File: config.mk
export PLATFORM = asap7
export DESIGN_NAME = arith_sequencer
export DESIGN_NICKNAME = d
export VERILOG_FILES = /design/src/rtl/arith_sequencer.sv
export SDC_FILE = /design/constraint.sdc
export NUM_CORES = 1
export LEC_CHECK = 0
export BUFFER_PORTS_ARGS = -buffer_cell BUFx2_ASAP7_75t_R
export CORE_ASPECT_RATIO = 1.1
export CORE_UTILIZATION = 41
export CORNER = TC
export CTS_CLUSTER_SIZE = 20
export DETAILED_ROUTE_END_ITERATION = 16
export HOLD_SLACK_MARGIN = 15.0
export PLACE_DENSITY = 0.68
export SYNTH_ARGS = -nofsm -noshare
export SYNTH_HDL_FRONTEND = slang
export SYNTH_SLANG_ARGS = --single-unit
File: constraint.sdc
# times in ps, capacitances in fF
create_clock -name CLOCK_50 -period 420 [get_ports CLOCK_50]
set_input_delay 63 -clock CLOCK_50 [delete_from_list [all_inputs] [get_ports CLOCK_50]]
set_output_delay 63 -clock CLOCK_50 [all_outputs]
set_load 1 [all_outputs]
File: src/rtl/arith_sequencer.sv
// rtl/arith_sequencer.sv - key-launched operand latch, start pulse and watchdog for the 8-bit arithmetic unit
// Optional key debouncer: define ARITH_SEQ_DEBOUNCE_EN.
module arith_sequencer #(
  parameter int WIDTH      = 8,
  parameter int OPW        = 5,
  parameter int TIMEOUT    = 255,
  parameter int DEB_CYCLES = 16
) (
  input  logic             CLOCK_50,
  input  logic             rst_n,
  input  logic             key_n,
  input  logic [WIDTH-1:0] sw_a,
  input  logic [WIDTH-1:0] sw_b,
  input  logic [OPW-1:0]   sw_sel,
  output logic [WIDTH-1:0] au_a,
  output logic [WIDTH-1:0] au_b,
  output logic [OPW-1:0]   au_sel,
  output logic             au_start,
  input  logic             au_done,
  input  logic [WIDTH-1:0] au_hi,
  input  logic [WIDTH-1:0] au_lo,
  output logic [WIDTH-1:0] res_hi,
  output logic [WIDTH-1:0] res_lo,
  output logic             busy,
  output logic             done,
  output logic             err,
  output logic [7:0]       op_count
);

  typedef enum logic [1:0] {
    S_IDLE   = 2'd0,
    S_LAUNCH = 2'd1,
    S_WAIT   = 2'd2
  } state_t;

  // Last legal watchdog value; WAIT lasts at most TIMEOUT cycles.
  localparam logic [15:0] TIMER_LAST = 16'(TIMEOUT - 1);

  state_t      state;
  state_t      state_next;
  logic        key_meta;
  logic        key_s;
  logic        press;
  logic [15:0] timer;
  logic        load_ops;
  logic        capture;
  logic        timeout_hit;

  // Two-flop synchroniser for the asynchronous key; idles at released (1).
  always_ff @(posedge CLOCK_50 or negedge rst_n) begin
    if (!rst_n) begin
      key_meta <= 1'b1;
      key_s    <= 1'b1;
    end else begin
      key_meta <= key_n;
      key_s    <= key_meta;
    end
  end

`ifdef ARITH_SEQ_DEBOUNCE_EN
  localparam int DW = (DEB_CYCLES < 2) ? 1 : $clog2(DEB_CYCLES);
  localparam logic [DW-1:0] DEB_LAST = DW'(DEB_CYCLES - 1);

  logic [DW-1:0] deb_cnt;
  logic          key_acc;
  logic          key_acc_q;

  // Accept a new key level only after it has differed for DEB_CYCLES cycles in a row.
  always_ff @(posedge CLOCK_50 or negedge rst_n) begin
    if (!rst_n) begin
      deb_cnt <= '0;
      key_acc <= 1'b1;
    end else if (key_s == key_acc) begin
      deb_cnt <= '0;
    end else if (deb_cnt == DEB_LAST) begin
      deb_cnt <= '0;
      key_acc <= key_s;
    end else begin
      deb_cnt <= deb_cnt + 1'b1;
    end
  end

  // Registered copy of the accepted level for falling-edge detection.
  always_ff @(posedge CLOCK_50 or negedge rst_n) begin
    if (!rst_n) begin
      key_acc_q <= 1'b1;
    end else begin
      key_acc_q <= key_acc;
    end
  end

  assign press = key_acc_q & ~key_acc;
`else
  logic key_q;

  // Registered copy of the synchronised key for falling-edge detection.
  always_ff @(posedge CLOCK_50 or negedge rst_n) begin
    if (!rst_n) begin
      key_q <= 1'b1;
    end else begin
      key_q <= key_s;
    end
  end

  assign press = key_q & ~key_s;
`endif

  // FSM state register.
  always_ff @(posedge CLOCK_50 or negedge rst_n) begin
    if (!rst_n) begin
      state <= S_IDLE;
    end else begin
      state <= state_next;
    end
  end

  // Next state and datapath strobes; presses outside IDLE fall through unused.
  always_comb begin
    state_next  = state;
    load_ops    = 1'b0;
    capture     = 1'b0;
    timeout_hit = 1'b0;
    case (state)
      S_IDLE: begin
        if (press) begin
          load_ops   = 1'b1;
          state_next = S_LAUNCH;
        end
      end
      S_LAUNCH: begin
        state_next = S_WAIT;
      end
      S_WAIT: begin
        if (au_done) begin
          capture    = 1'b1;
          state_next = S_IDLE;
        end else if (timer == TIMER_LAST) begin
          timeout_hit = 1'b1;
          state_next  = S_IDLE;
        end
      end
      default: begin
        state_next = S_IDLE;
      end
    endcase
  end

  assign busy = (state == S_LAUNCH) || (state == S_WAIT);

  // Watchdog: cleared in LAUNCH, counts WAIT cycles without completion.
  always_ff @(posedge CLOCK_50 or negedge rst_n) begin
    if (!rst_n) begin
      timer <= '0;
    end else if (state == S_LAUNCH) begin
      timer <= '0;
    end else if ((state == S_WAIT) && !capture && !timeout_hit) begin
      timer <= timer + 16'd1;
    end
  end

  // Start pulse is a flop so it is high for exactly the LAUNCH cycle.
  always_ff @(posedge CLOCK_50 or negedge rst_n) begin
    if (!rst_n) begin
      au_start <= 1'b0;
    end else begin
      au_start <= load_ops;
    end
  end

  // Operand freeze on launch; later switch changes are ignored.
  always_ff @(posedge CLOCK_50 or negedge rst_n) begin
    if (!rst_n) begin
      au_a   <= '0;
      au_b   <= '0;
      au_sel <= '0;
    end else if (load_ops) begin
      au_a   <= sw_a;
      au_b   <= sw_b;
      au_sel <= sw_sel;
    end
  end

  // Result hold, sticky status flags and completion counter.
  always_ff @(posedge CLOCK_50 or negedge rst_n) begin
    if (!rst_n) begin
      res_hi   <= '0;
      res_lo   <= '0;
      done     <= 1'b0;
      err      <= 1'b0;
      op_count <= '0;
    end else if (load_ops) begin
      done <= 1'b0;
      err  <= 1'b0;
    end else if (capture) begin
      res_hi   <= au_hi;
      res_lo   <= au_lo;
      done     <= 1'b1;
      op_count <= op_count + 8'd1;
    end else if (timeout_hit) begin
      err <= 1'b1;
    end
  end

endmodule

==> results by stage, run 1 <==
Outcome:
- The flow ran to the end, and the final reports show no timing, DRC or antenna violations.

Critical path:
- Traced cell by cell, the critical path runs through OR4x2, OR5x1, OR3x1, XOR2x2, AND2x2.
- Along the worst path, the maximum fanout reaches 9.
- The critical path ends at timer[10]$_DFFE_PN0P_.
- The capture instance of the worst register-to-register path is timer[10]$_DFFE_PN0P_.
- The worst setup path is of the flip-flop to flip-flop kind.
- The critical path starts at timer[0]$_DFFE_PN0P_.
- Broken down by cell family, the worst path's largest delay share belongs to simple AND/OR/NAND/NOR gates.
- In this design, the stage delay of the slowest critical-path cell is 79 ps.
- The critical path contains buffers and inverters numbering 0 combined.
- STA classifies the critical path startpoint as a flip-flop.
- The critical path crosses 5 cells after its start point.
- The cell at the slowest stage of the critical path is OR5x1_ASAP7_75t_R.
- STA puts the critical path data arrival time at 376 ps.
- The number of cells on the worst reg-to-reg path is 5.
- The startpoint identified for the worst register-to-register timing path is timer[0]$_DFFE_PN0P_.
- The worst path required time is 463 ps.
- STA classifies the critical path endpoint as a flip-flop.
- The worst register-to-register path has a setup slack of 88 ps.

Detailed routing:
- The detailed router finished its first iteration with 110 violations.
- The total routed wire length on the M2 layer is 329 µm.
- The amount of wire on M3 after detailed routing is 372 µm.
- The detail route stage leaves a number of antenna-violating nets equal to 0.
- The total routed wirelength is 848 µm.
- After detailed routing, the number of vias per cell comes to 5.690.
- After detailed routing, the average wire length per cell comes to 1.520 µm.
- The number of design rule violations left after detail routing is 0.
- Summing over every cut layer, the via total after detailed routing is 3,175.
- The length of routed M4 wiring is 105 µm.
- The first detailed-routing pass took 4 iterations.

Synth:
- Of the total synthesized cell area, the portion taken by XOR and XNOR cells is 3.851%.
- The post-synthesis sequential element count is 69.
- The share of the Yosys chip area taken by registers is 57.10%.
- The mapped netlist covers 45.81 µm².
- The post-synthesis area per instance is 0.1478 µm².
- The count of unique library cells instantiated by Yosys is 28.
- The fraction of the mapped netlist area in simple logic gates is 17.35%.
- The warning count from the yosys run is 1.
- The top cell type by total area after synthesis is DFFASRHQNx1_ASAP7_75t_R.
- After synthesis, the largest family of logic cells by area is simple AND/OR/NAND/NOR gates.
- For this run, asynchronously set or reset flops after synthesis account for 100.0%.
- The most used flip-flop cell after synthesis is DFFASRHQNx1_ASAP7_75t_R.
- After synthesis, the cell types taking the most area are DFFASRHQNx1_ASAP7_75t_R 57%, AO21x1_ASAP7_75t_R 8.8%, INVx1_ASAP7_75t_R 6.5%, NOR2x1_ASAP7_75t_R 4.8%, AND2x2_ASAP7_75t_R 4.2%.
- The share of synthesized cell area in full adder, half adder and majority cells is 0%.
- The synthesized design devotes to its leading area cell type 57.10% of total area.
- The fraction of the mapped netlist area in compound gates is 13.37%.
- The gate count of the mapped netlist is 310.

STA:
- The number of hold-slack violations in the final timing report is 0.
- In the finished design, the share of the clock period the worst path needs comes to 79.13%.
- The final setup violation count is 0.
- The number of max-slew violations in the final report is 0.
- The clock tree skew after final layout is 3.674 ps.
- After layout, the minimum clock period comes to 332.4 ps.
- Setup repair after global routing left no endpoint under its margin.
- The tightest slew margin relative to the limit is 43.52%.
- At the pin with the least slew margin, the transition time is 180.8 ps.
- Derived from the worst setup path, the maximum achievable clock frequency is 3009 MHz.
- The final total negative setup slack is 0 ps.

CTS:
- In this run, CTS created clock tree buffers numbering 9.
- The clock insertion delay at the later pin of the skew report is 61 ps.
- The clock passes through at most 2 buffers.
- After clock tree synthesis, the clock-pin slew on the worst setup and hold paths is 22 ps.
- The H-tree was split into 3 levels.
- The clock net in this run drives a total of 69 sinks.
- The quantity of hold-fixing buffers added after cts is 1.
- In this run, post-CTS repair resized a total of 0 instances.
- The TritonCTS clock tree is built.
- The buffer count from post-CTS setup fixing is 0.
- In this run the clock root is driven by a BUFx4_ASAP7_75t_R.

Placed design:
- The post-detailed-placement cell area is 57.04 µm².
- Routability-driven placement finished with a final weighted congestion of 0.5331.
- Input and output buffers added on the ports amount to 89.
- The HPWL after detailed placement is 640.2 µm.

Floorplan:
- Once the floorplan was initialized, standard cells occupied 42.23% of the core.
- The die area is 158.1 µm².
- The number of top-level pins is 90.
- The floorplan die width is 12.08 µm.
- The core area is 108.5 µm².
- From bottom edge to top edge, the die measures 13.09 µm.
- Row generation in the floorplan step produced 40 rows.

Global routing:
- For this run, the total global-route usage over all layers was measured as 6.884%.
- The number of global-route vias before repair is 2,882.
- Entering global routing, the biggest net connects 45 pins.
- The total overflow left after global routing is 0.
- The wire length of the first global-routing pass is 1394 µm.

Finish:
- The antenna cell count is 0.
- The area growth from synthesis to layout is 28.96%.
- The net count reported at finish is 514.
- Cells with a size suffix above 1 make up 32.85% of the layout.
- The total non-filler cell area in the finished layout is 59.08 µm².
- For this run, the share of the core covered by cells in the final layout is 54.46%.

Min path:
- The min-delay analysis places its worst path in the category input port to flip-flop.

Flow run:
- Max-cap violations in this run came to 0.

Pwr:
- The worst-case vdd ir drop is 0.004189 V.
- In this run the power density over the cells is 9815 mW/mm².
- Summed over all cells, the static leakage comes to 38.26 nW.
-- synthesized netlist by cell type, types with 2 or more instances --
master                    n
AO21x1_ASAP7_75t_R       46
INVx1_ASAP7_75t_R        68
OR4x1_ASAP7_75t_R         4
AND2x2_ASAP7_75t_R       22
AOI21x1_ASAP7_75t_R       3
OA21x2_ASAP7_75t_R        5
OR3x1_ASAP7_75t_R        14
AND4x1_ASAP7_75t_R        4
NAND2x1_ASAP7_75t_R       4
AND3x1_ASAP7_75t_R        4
OR5x1_ASAP7_75t_R         3
OA211x2_ASAP7_75t_R       3
OR2x2_ASAP7_75t_R         4
NOR2x1_ASAP7_75t_R       25
XOR2x2_ASAP7_75t_R        3
XNOR2x2_ASAP7_75t_R       8
AO22x1_ASAP7_75t_R        2
OAI22x1_ASAP7_75t_R       2
BUFx2_ASAP7_75t_R         9
DFFASRHQNx1_ASAP7_75t_R  69
-- cells in the final DEF (no fill, tap or decap), types with 4 or more instances in the layout --
cell and n:
AND2x2_ASAP7_75t_R 22, AND4x1_ASAP7_75t_R 4, OR3x1_ASAP7_75t_R 14, BUFx2_ASAP7_75t_R 94, TIEHIx1_ASAP7_75t_R 69, BUFx4_ASAP7_75t_R 9, NAND2x1_ASAP7_75t_R 4, XNOR2x2_ASAP7_75t_R 8
DFFASRHQNx1_ASAP7_75t_R 69, OR2x2_ASAP7_75t_R 4, OR4x1_ASAP7_75t_R 4, AO21x1_ASAP7_75t_R 46, NOR2x1_ASAP7_75t_R 25, INVx1_ASAP7_75t_R 68, AND3x1_ASAP7_75t_R 4, OA21x2_ASAP7_75t_R 5
-- routing by layer --
layer	vias up	GRT usage (%)	part of all wire, %
M1	1233	-	-
M2	1708	16.19	39
M3	191	11.90	44
M4	43	3.261	12
M5	0	2.985	4.8
M6	0	0	0
M7	-	0	0
-- logic make-up (layout without fill, tap and decap cells) --
| family | Yosys count | count (layout) |
|---|---|---|
| other | 1 | 69 |
| buffers and inverters | 78 | 178 |
| flip-flops | 69 | 69 |
| AND/OR/NAND/NOR | 87 | 87 |
| AO/OA/AOI/OAI | 64 | 64 |
| XOR/XNOR | 11 | 11 |
-- worst min path at each step --
stage                          endpoint  slack (ps)  cells after the start               start
CTS                  key_meta$_DFF_PN1_          16                      2               key_n
detailed placement      key_s$_DFF_PN1_          48                      1  key_meta$_DFF_PN1_
global placement        key_s$_DFF_PN1_          47                      1  key_meta$_DFF_PN1_
global route        au_b[5]$_DFFE_PN0P_          16                      2             sw_b[5]
floorplan            key_meta$_DFF_PN1_          36                      0               rst_n
finish              au_b[5]$_DFFE_PN0P_          20                      2             sw_b[5]
-- sequential cells by signal, summed over array words and instances (netlist names) --
name	flops
res_lo	8
au_a	8
res_hi	8
err	1
key_s	1
state	2
key_q	1
au_sel	5
key_meta	1
op_count	8
timer	16
done	1
au_b	8
au_start	1
-- where the power goes --
| group | switching (mW) | internal, mW |
|---|---|---|
| Combinational | 0.0856 | 0.0999 |
| Sequential | 0.0303 | 0.224 |
| Clock | 0.0650 | 0.0746 |
| Total | 0.181 | 0.399 |
-- area by class of cell --
| class | count | area, µm² |
|---|---|---|
| fillers | 578 | 49.40 |
| flip-flops and latches | 69 | 26.16 |
| multi-input cells | 162 | 15.83 |
| inverters | 68 | 2.974 |
| repair buffers | 94 | 6.940 |
| tie cells | 69 | 3.018 |
| clock buffers | 14 | 1.677 |
| clock inverters | 2 | 0.1458 |
| well taps | 80 | 2.333 |
-- worst register-to-register path, stage by stage (launching register included) --
cell,delay [ps]
DFFASRHQNx1_ASAP7_75t_R,78
OR4x2_ASAP7_75t_R,60
OR5x1_ASAP7_75t_R,79
OR3x1_ASAP7_75t_R,43
XOR2x2_ASAP7_75t_R,35
AND2x2_ASAP7_75t_R,19
-- stage by stage --
stage	total power, mW	hold slack (ps)	setup slack [ps]	instances
floorplan	0.3728	36.33	111.1	378
global route	0.6055	15.82	78.95	558
detailed placement	0.4468	48.24	93.42	539
global placement	0.4440	47.19	96.22	539
finish	0.5799	19.77	87.64	558
CTS	0.5853	15.90	88.48	556
Power figures use the tool's default switching activity.
==> inputs of run 2 (changes only) <==
--- a/config.mk
+++ b/config.mk
@@ -12,7 +12,7 @@
 export CTS_CLUSTER_SIZE = 20
 export DETAILED_ROUTE_END_ITERATION = 16
 export HOLD_SLACK_MARGIN = 15.0
-export PLACE_DENSITY = 0.68
+export PLACE_DENSITY = 0.71
 export SYNTH_ARGS = -nofsm -noshare
 export SYNTH_HDL_FRONTEND = slang
 export SYNTH_SLANG_ARGS = --single-unit
==> constraint.sdc (replaced) <==
# times in ps, capacitances in fF
create_clock -name CLOCK_50 -period 270 [get_ports CLOCK_50]
set_input_delay 40.5 -clock CLOCK_50 [delete_from_list [all_inputs] [get_ports CLOCK_50]]
set_output_delay 40.5 -clock CLOCK_50 [all_outputs]
set_load 1 [all_outputs]
==> run 2 against run 1 <==
The run now ends with setup timing unresolved. Core utilization increased by 6.4 points. Setup slack got worse by 100 ps. Cell area increased by 12%. Cell count increased by 16%. Clock-buffer cell count decreased by 2. Sequential share of layout area decreased by 4.7 points. Critical path type unchanged. Critical endpoint unchanged. Largest cell class unchanged.
==> results by stage, run 2 (synthesis gave the netlist of run 1 again) <==
CTS:
- The cell sitting at the root of the clock tree is a BUFx4_ASAP7_75t_R.
- The maximum count of clock buffers along a single path is 2 (unchanged).
- The TritonCTS clock tree is built.
- The number of clock sinks seen by CTS is 69 (unchanged).
- The number of buffers added by the clock tree synthesis step is 9 (unchanged).
- The clock insertion delay at the later pin of the skew report came to 61 ps (about the same).
- The clock-pin slew of the registers on the worst-case setup and hold paths came to 21 ps (about the same).
- The maximum level of the CTS H-tree is 3 (unchanged).

STA:
- The tightest slew margin relative to the limit is 72.64% (+29 points).
- The number of hold-slack violations in the final timing report is 0 (unchanged).
- The slew at the pin closest to its max-slew limit is 87.55 ps (-93.20 ps).
- The smallest hold slack was 17.34 ps (-2.426 ps).
- The share of the clock period used by the worst path came to 106.1% (+27 points).
- The time the worst path needs with I/O delays and setup was 286.3 ps (-46.01 ps).
- Setup repair after global routing could not meet its margin everywhere.
- The number of max-slew violations in the final report is 0 (unchanged).
- The final setup violation count is 3 (+3).
- The final total negative setup slack is -26.65 ps (-26.65 ps).
- The clock tree skew after final layout was 3.721 ps (+0.04688 ps).
- The highest attainable clock frequency came to 3492 MHz (+16%).
- The final worst setup slack is -16.35 ps (-104.0 ps).

Finish:
- The final non-filler cell total is 647 (+16%).
- timer holds more flip-flops than any other register.
- The net count reported at finish is 606 (+18%).
- The fraction of final layout cells sized beyond drive strength 1 is 43.56% (+11 points).
- The area taken by flip-flops and latches is 26.16 µm² (unchanged).
- The antenna cell count is 0 (unchanged).
- The area of combinational cells with multiple inputs is 15.85 µm² (about the same).
- The leading cell type in the layout, fill and taps excluded is BUFx2_ASAP7_75t_R.
- The total non-filler cell area in the finished layout was 66.03 µm² (+12%).
- The area growth from synthesis to layout is 44.14%.
- The library cells used most frequently in the layout, excluding fill and tap cells, are 149 x BUFx2_ASAP7_75t_R, 69 x DFFASRHQNx1_ASAP7_75t_R, 69 x TIEHIx1_ASAP7_75t_R, 68 x INVx1_ASAP7_75t_R, 45 x AO21x1_ASAP7_75t_R.
- The flip-flop count of the largest register, all copies and words added was 16 (unchanged).
- The fill cell instance count of the final layout is 572 (-1.0%).

Pwr:
- The sequential cell fraction of total power came to 42.3% (-1.6 points).
- The logic gate share of total power is 36.8% (+4.8 points).
- The internal power contribution was 0.6305 mW (+58%).
- The standby leakage power is 48.31 nW (+26%).
- The worst-case vdd ir drop is 0.006060 V (+45%).
- The share of total power in the clock network is 20.9% (-3.2 points).
- The total power divided by cell area is 13,890 mW/mm² (+41%).
- The switching power of the nets is 0.2865 mW (+58%).
- The switching power share of the total is 31.24% (+0.062 points).

Floorplan:
- The count of standard-cell rows is 40 (unchanged).
- The floorplan die width is 12.08 µm (unchanged).
- The core area is 108.5 µm² (unchanged).
- The initial cell density of the core came to 42.23% (unchanged).
- The number of top-level pins is 90 (unchanged).
- The die area is 158.1 µm² (unchanged).
- The y dimension of the die came to 13.09 µm (unchanged).

Placed design:
- The count of buffers inserted at the top-level ports is 89 (unchanged).
- The post-detailed-placement cell area is 59.81 µm² (+4.9%).
- The pre-CTS setup slack is -14.36 ps (-107.8 ps).
- The number of placed cells counting well taps is 570 (+5.8%).
- The placer's final routability congestion estimate is 0.5360 (+0.54%).
- The HPWL after detailed placement is 657.1 µm (+2.6%).

Critical path:
- The worst path required time is 313 ps (-150 ps).
- The worst setup path is captured at a flip-flop.
- The highest fanout seen on the critical path was 6 (-3).
- The critical path is of the flip-flop to flip-flop type.
- The worst path arrival time is 330 ps (-46 ps).
- The startpoint class of the critical path is a flip-flop.

Min path:
- The worst hold path belongs to the class input port to flip-flop.

Global routing:
- The largest net degree at the start of global routing is 45 (unchanged).
- The wire length of the first global-routing pass is 1518 µm (+8.9%).
- The total track usage is 7.396% (+0.51 points).
- The total grt overflow was 0 (unchanged).
- The number of global-route vias before repair is 3,459 (+20%).

Detailed routing:
- The length of routed M4 wiring is 102 µm (-2.9%).
- The detailed-routing iteration count for the pre-antenna-repair pass is 4 (unchanged).
- The vias after detailed routing is 3,547 (+12%).
- The total routed wirelength is 929 µm (+9.6%).
- The remaining number of nets flagged by the antenna check after routing was 0 (unchanged).
- The iteration-0 DRC count of the detailed router is 86 (-22%).
- The total routed wire length on the M2 layer is 334 µm (+1.5%).
- The post-detailed-route wirelength per cell is 1.436 µm (-5.5%).
- The amount of wire on M3 after detailed routing came to 451 µm (+21%).
- The number of design rule violations left after detail routing is 0 (unchanged).
- The routed via count divided by cell count is 5.482 (-3.7%).

Outcome:
- The flow ran to the end, but the final reports show violations.
- The checks that failed: setup timing.

Flow run:
- The max-cap check violation count is 0 (unchanged).
run 2: power by group through the flow:
stage | Clock (mW) | Sequential, mW | Combinational [mW]
floorplan | 0 | 0.397 | 0.183
global placement | 0 | 0.394 | 0.315
detailed placement | 0 | 0.396 | 0.317
CTS | 0.196 | 0.388 | 0.331
global route | 0.205 | 0.393 | 0.358
finish | 0.192 | 0.388 | 0.337
run 2: worst max-delay path, cell delays in order (launching register included):
cell,delay [ps]
DFFASRHQNx1_ASAP7_75t_R,68
OR4x1_ASAP7_75t_R,43
OR5x1_ASAP7_75t_R,64
OR3x1_ASAP7_75t_R,39
XOR2x2_ASAP7_75t_R,34
AND2x2_ASAP7_75t_R,19
run 2: cell type report:
type / count / share of cell area [%]
tie: 69 / 4.571
tap: 80 / 3.533
clock inverter: 1 / 0.1104
sequential: 69 / 39.61
multi-input combinational: 162 / 24.00
clock buffer: 12 / 2.120
inverter: 68 / 4.504
timing repair buffer: 186 / 21.55
run 2: per-stage QoR:
step	util, %	power, mW
floorplan	-	0.5799
detailed placement	55.13	0.7123
CTS	59.85	0.9157
global placement	55.13	0.7092
global route	60.87	0.9563
finish	60.87	0.9170
run 2: final timing paths:
kind | startpoint | to | slack (ps) | depth (start not counted)
min reg2reg | key_meta$_DFF_PN1_ | key_s$_DFF_PN1_ | 46 | 1
max | timer[7]$_DFFE_PN0P_ | timer[10]$_DFFE_PN0P_ | -16 | 5
min in group asynchronous | rst_n | op_count[2]$_DFFE_PN0P_ | 27 | 4
min | sw_a[5] | au_a[5]$_DFFE_PN0P_ | 17 | 3
max reg2reg | timer[7]$_DFFE_PN0P_ | timer[10]$_DFFE_PN0P_ | -16 | 5
max in group asynchronous | rst_n | key_meta$_DFF_PN1_ | 183 | 4
run 2: what timing repair did:
action	CTS	global route
hold buffers	50	9
gates resized for setup	0	1
hold endpoints to repair	53	9
setup buffers	0	5
setup endpoints to repair	6	12
pin swaps	4	8
run 2: metal layers:
metal	up-vias	GRT usage (%)	share of wire, %
M4	49	2.888	11
M2	1874	16.46	36
M3	210	14.33	49
M1	1414	-	-
M5	0	2.878	4.3
M7	-	0	0
M6	0	0	0
==> inputs of run 3 (changes only) <==
--- a/config.mk
+++ b/config.mk
@@ -12,7 +12,7 @@
 export CTS_CLUSTER_SIZE = 20
 export DETAILED_ROUTE_END_ITERATION = 16
 export HOLD_SLACK_MARGIN = 15.0
-export PLACE_DENSITY = 0.71
+export PLACE_DENSITY = 0.68
 export SYNTH_ARGS = -nofsm -noshare
 export SYNTH_HDL_FRONTEND = slang
 export SYNTH_SLANG_ARGS = --single-unit
==> constraint.sdc (replaced) <==
# times in ps, capacitances in fF
create_clock -name CLOCK_50 -period 290 [get_ports CLOCK_50]
set_input_delay 43.5 -clock CLOCK_50 [delete_from_list [all_inputs] [get_ports CLOCK_50]]
set_output_delay 43.5 -clock CLOCK_50 [all_outputs]
set_load 1 [all_outputs]
==> run 3 against run 2 <==
The flow still finishes with violations (setup timing). Core utilization down 0.17 points. Cell count fell by 0.62%. Global-route usage is 0.15 points higher. Maximum frequency is 3.2% lower. Critical endpoint unchanged. Sequential power is 6.4% lower. Cell area fell by 0.29%.
==> results by stage, run 3 (synthesis gave the netlist of run 1 again) <==
Critical path:
- The critical path goes through OR4x2, OR5x1, OR3x1, XOR2x2, AND2x2.
- The worst path arrival time was 341 ps (+12 ps).
- The worst register-to-register path begins at timer[2]$_DFFE_PN0P_.
- The worst setup path is of the flip-flop to flip-flop kind.
- The worst register-to-register path ends at timer[10]$_DFFE_PN0P_.
- The flop-to-flop setup slack was -6 ps (+11 ps).
- The startpoint class of the critical path is a flip-flop.
- The number of buffers and inverters on the critical path was 0 (unchanged).
- The worst path required time is 335 ps (+22 ps).
- The largest stage delay on the critical path came to 74 ps (+6 ps).
- The highest fanout seen on the critical path is 6 (unchanged).
- The number of cells on the worst reg-to-reg path is 5 (unchanged).
- On the critical path, the stage with the largest delay is an instance of DFFASRHQNx1_ASAP7_75t_R.
- The kind of cell with the highest combined delay along the critical path is simple AND/OR/NAND/NOR gates.
- The kind of end point of the critical path is a flip-flop.

CTS:
- The buffer cell driving the clock tree root is BUFx4_ASAP7_75t_R.
- The TritonCTS clock tree is built.
- The quantity of gates resized following cts is 0 (unchanged).
- The number of buffers added by the clock tree synthesis step is 9 (unchanged).
- The maximum count of clock buffers along a single path is 2 (unchanged).
- The number of clock sinks seen by CTS is 69 (unchanged).
- The clock-pin slew of the registers on the worst-case setup and hold paths is 23 ps (+3 ps).
- The maximum level of the CTS H-tree is 3 (unchanged).
- The clock insertion delay at the later pin of the skew report was 63 ps (+2 ps).

Detailed routing:
- The total routed wire length on the M2 layer is 342 µm (+2.4%).
- The length of routed M4 wiring is 97 µm (-4.9%).
- The total routed wirelength is 941 µm (+1.3%).
- The number of design rule violations left after detail routing came to 0 (unchanged).
- The vias after detailed routing is 3,593 (+1.3%).
- The iteration-0 DRC count of the detailed router came to 99 (+15%).
- The post-detailed-route wirelength per cell was 1.463 µm (+1.9%).
- The amount of wire on M3 after detailed routing is 462 µm (+2.4%).
- The routed via count divided by cell count is 5.588 (+1.9%).
- The detailed-routing iteration count for the pre-antenna-repair pass is 2 (-2).
- The remaining number of nets flagged by the antenna check after routing is 0 (unchanged).

Floorplan:
- The number of top-level pins was 90 (unchanged).
- The floorplan die width is 12.08 µm (unchanged).
- The count of standard-cell rows is 40 (unchanged).
- The y dimension of the die came to 13.09 µm (unchanged).
- The core area was 108.5 µm² (unchanged).
- The die area is 158.1 µm² (unchanged).
- The initial cell density of the core came to 42.23% (unchanged).

STA:
- The highest attainable clock frequency is 3380 MHz (-3.2%).
- The clock tree skew after final layout is 4.037 ps (+0.3160 ps).
- The time the worst path needs with I/O delays and setup is 295.8 ps (+9.500 ps).
- The final worst setup slack came to -5.845 ps (+10.50 ps).
- The share of the clock period used by the worst path is 102.0% (-4.0 points).
- The number of max-slew violations in the final report is 0 (unchanged).
- The number of hold-slack violations in the final timing report is 0 (unchanged).
- The final setup violation count came to 2 (-1).
- The tightest slew margin relative to the limit is 76.78% (+4.1 points).
- Setup repair after global routing could not meet its margin everywhere.
- The slew at the pin closest to its max-slew limit is 74.30 ps (-13.25 ps).

Outcome:
- The run finished, with violations left.
- The checks that failed: setup timing.

Min path:
- The class of the tightest hold or removal check is input port to async pin.

Finish:
- In the layout the commonest cells are 149 x BUFx2_ASAP7_75t_R, 69 x DFFASRHQNx1_ASAP7_75t_R, 69 x TIEHIx1_ASAP7_75t_R, 68 x INVx1_ASAP7_75t_R, 46 x AO21x1_ASAP7_75t_R.
- The largest register by flop count is timer.
- The flip-flop count of the largest register, all copies and words added came to 16 (unchanged).
- The net count reported at finish came to 599 (-1.2%).
- The fraction of final layout cells sized beyond drive strength 1 was 42.98% (-0.58 points).
- The final standard cell utilization of the core was 60.70% (-0.17 points).
- The area growth from synthesis to layout is 43.73%.
- The antenna cell count was 0 (unchanged).
- The total non-filler cell area in the finished layout is 65.84 µm² (-0.29%).
- The library cell used most frequently in the layout, excluding fill and tap cells, is BUFx2_ASAP7_75t_R.

Placed design:
- The count of buffers inserted at the top-level ports came to 89 (unchanged).
- The pre-CTS setup slack came to -18.25 ps (-3.889 ps).
- The post-detailed-placement cell area is 59.43 µm² (-0.63%).
- The placer's final routability congestion estimate is 0.5304 (-1.0%).
- The HPWL after detailed placement came to 671.2 µm (+2.1%).

Global routing:
- The largest net degree at the start of global routing came to 41 (-8.9%).
- The wire length of the first global-routing pass is 1544 µm (+1.7%).
- The total track usage came to 7.546% (+0.15 points).
- The total grt overflow is 0 (unchanged).
- The number of global-route vias before repair is 3,478 (+0.55%).

Flow run:
- The max-cap check violation count is 0 (unchanged).

Pwr:
- The worst-case vdd ir drop is 0.006231 V (+2.8%).
- The power consumption came to 0.8564 mW (-6.6%).
- The standby leakage power is 47.28 nW (-2.1%).
- The total power divided by cell area is 13,010 mW/mm² (-6.3%).
-- run 3: cell types whose count changed in the layout (fill, tap and decap cells not counted) --
| cell | delta |
|---|---|
| AO21x1_ASAP7_75t_R | +1 |
| AO21x2_ASAP7_75t_R | -1 |
| BUFx10_ASAP7_75t_R | -1 |
| BUFx3_ASAP7_75t_R | -9 |
| BUFx6f_ASAP7_75t_R | +1 |
| CKINVDCx5p33_ASAP7_75t_R | +1 |
| INVx3_ASAP7_75t_R | +2 |
| INVx5_ASAP7_75t_R | +2 |
-- run 3: worst register-to-register path, stage by stage, from the launching register on --
cell                     delay [ps]
DFFASRHQNx1_ASAP7_75t_R          74
OR4x2_ASAP7_75t_R                49
OR5x1_ASAP7_75t_R                63
OR3x1_ASAP7_75t_R                40
XOR2x2_ASAP7_75t_R               34
AND2x2_ASAP7_75t_R               19
-- run 3: per-stage QoR --
stage	hold WS [ps]	TNS, ps	std cells
3_3_place_gp	47.09	-25.51	565
6_report	14.95	-8.010	643
5_1_grt	16.45	-26.27	643
2_1_floorplan	16.83	-33.45	378
3_5_place_dp	48.06	-40.58	565
4_1_cts	15.07	-11.19	632
-- run 3: final cells by class --
cell class,instances,area (µm²)
Fill cell,575,42.63
Tie cell,69,3.018
Clock buffer,10,1.123
Sequential cell,69,26.16
Clock inverter,6,0.7436
Inverter,68,2.974
Multi-Input combinational cell,162,15.83
Timing Repair Buffer,179,13.66
Tap cell,80,2.333
-- run 3: routing by layer --
metal | track usage (%) | part of all wire [%] | up-vias
M7 | 0 | 0 | -
M6 | 0 | 0 | 0
M5 | 2.878 | 4.0 | 0
M4 | 2.938 | 10 | 49
M3 | 15.05 | 49 | 214
M2 | 16.31 | 36 | 1927
M1 | - | - | 1403
-- run 3: how the worst max path moves through the flow --
stage	from	endpoint	slack (ps)	depth (start not counted)
6_report	timer[2]$_DFFE_PN0P_	timer[10]$_DFFE_PN0P_	-6	5
5_1_grt	timer[2]$_DFFE_PN0P_	timer[10]$_DFFE_PN0P_	-13	5
4_1_cts	timer[2]$_DFFE_PN0P_	timer[10]$_DFFE_PN0P_	-7	5
3_5_place_dp	timer[2]$_DFFE_PN0P_	timer[10]$_DFFE_PN0P_	-18	5
3_3_place_gp	timer[2]$_DFFE_PN0P_	timer[10]$_DFFE_PN0P_	-14	5
2_1_floorplan	timer[0]$_DFFE_PN0P_	timer[10]$_DFFE_PN0P_	-17	6
-- run 3: what timing repair did --
action	CTS	global route
hold buffers	49	11
pin swaps	4	2
setup buffers	2	0
setup endpoints to repair	5	4
cloned	0	0
endpoints found under the hold margin	50	11
-- run 3: power by group --
| group | switching, mW | total [mW] | leakage [nW] | internal [mW] |
|---|---|---|---|---|
| Clock | 0.108 | 0.189 | 2.01 | 0.0811 |
| Sequential | 0.0380 | 0.363 | 11.3 | 0.325 |
| Combinational | 0.138 | 0.304 | 34.0 | 0.167 |
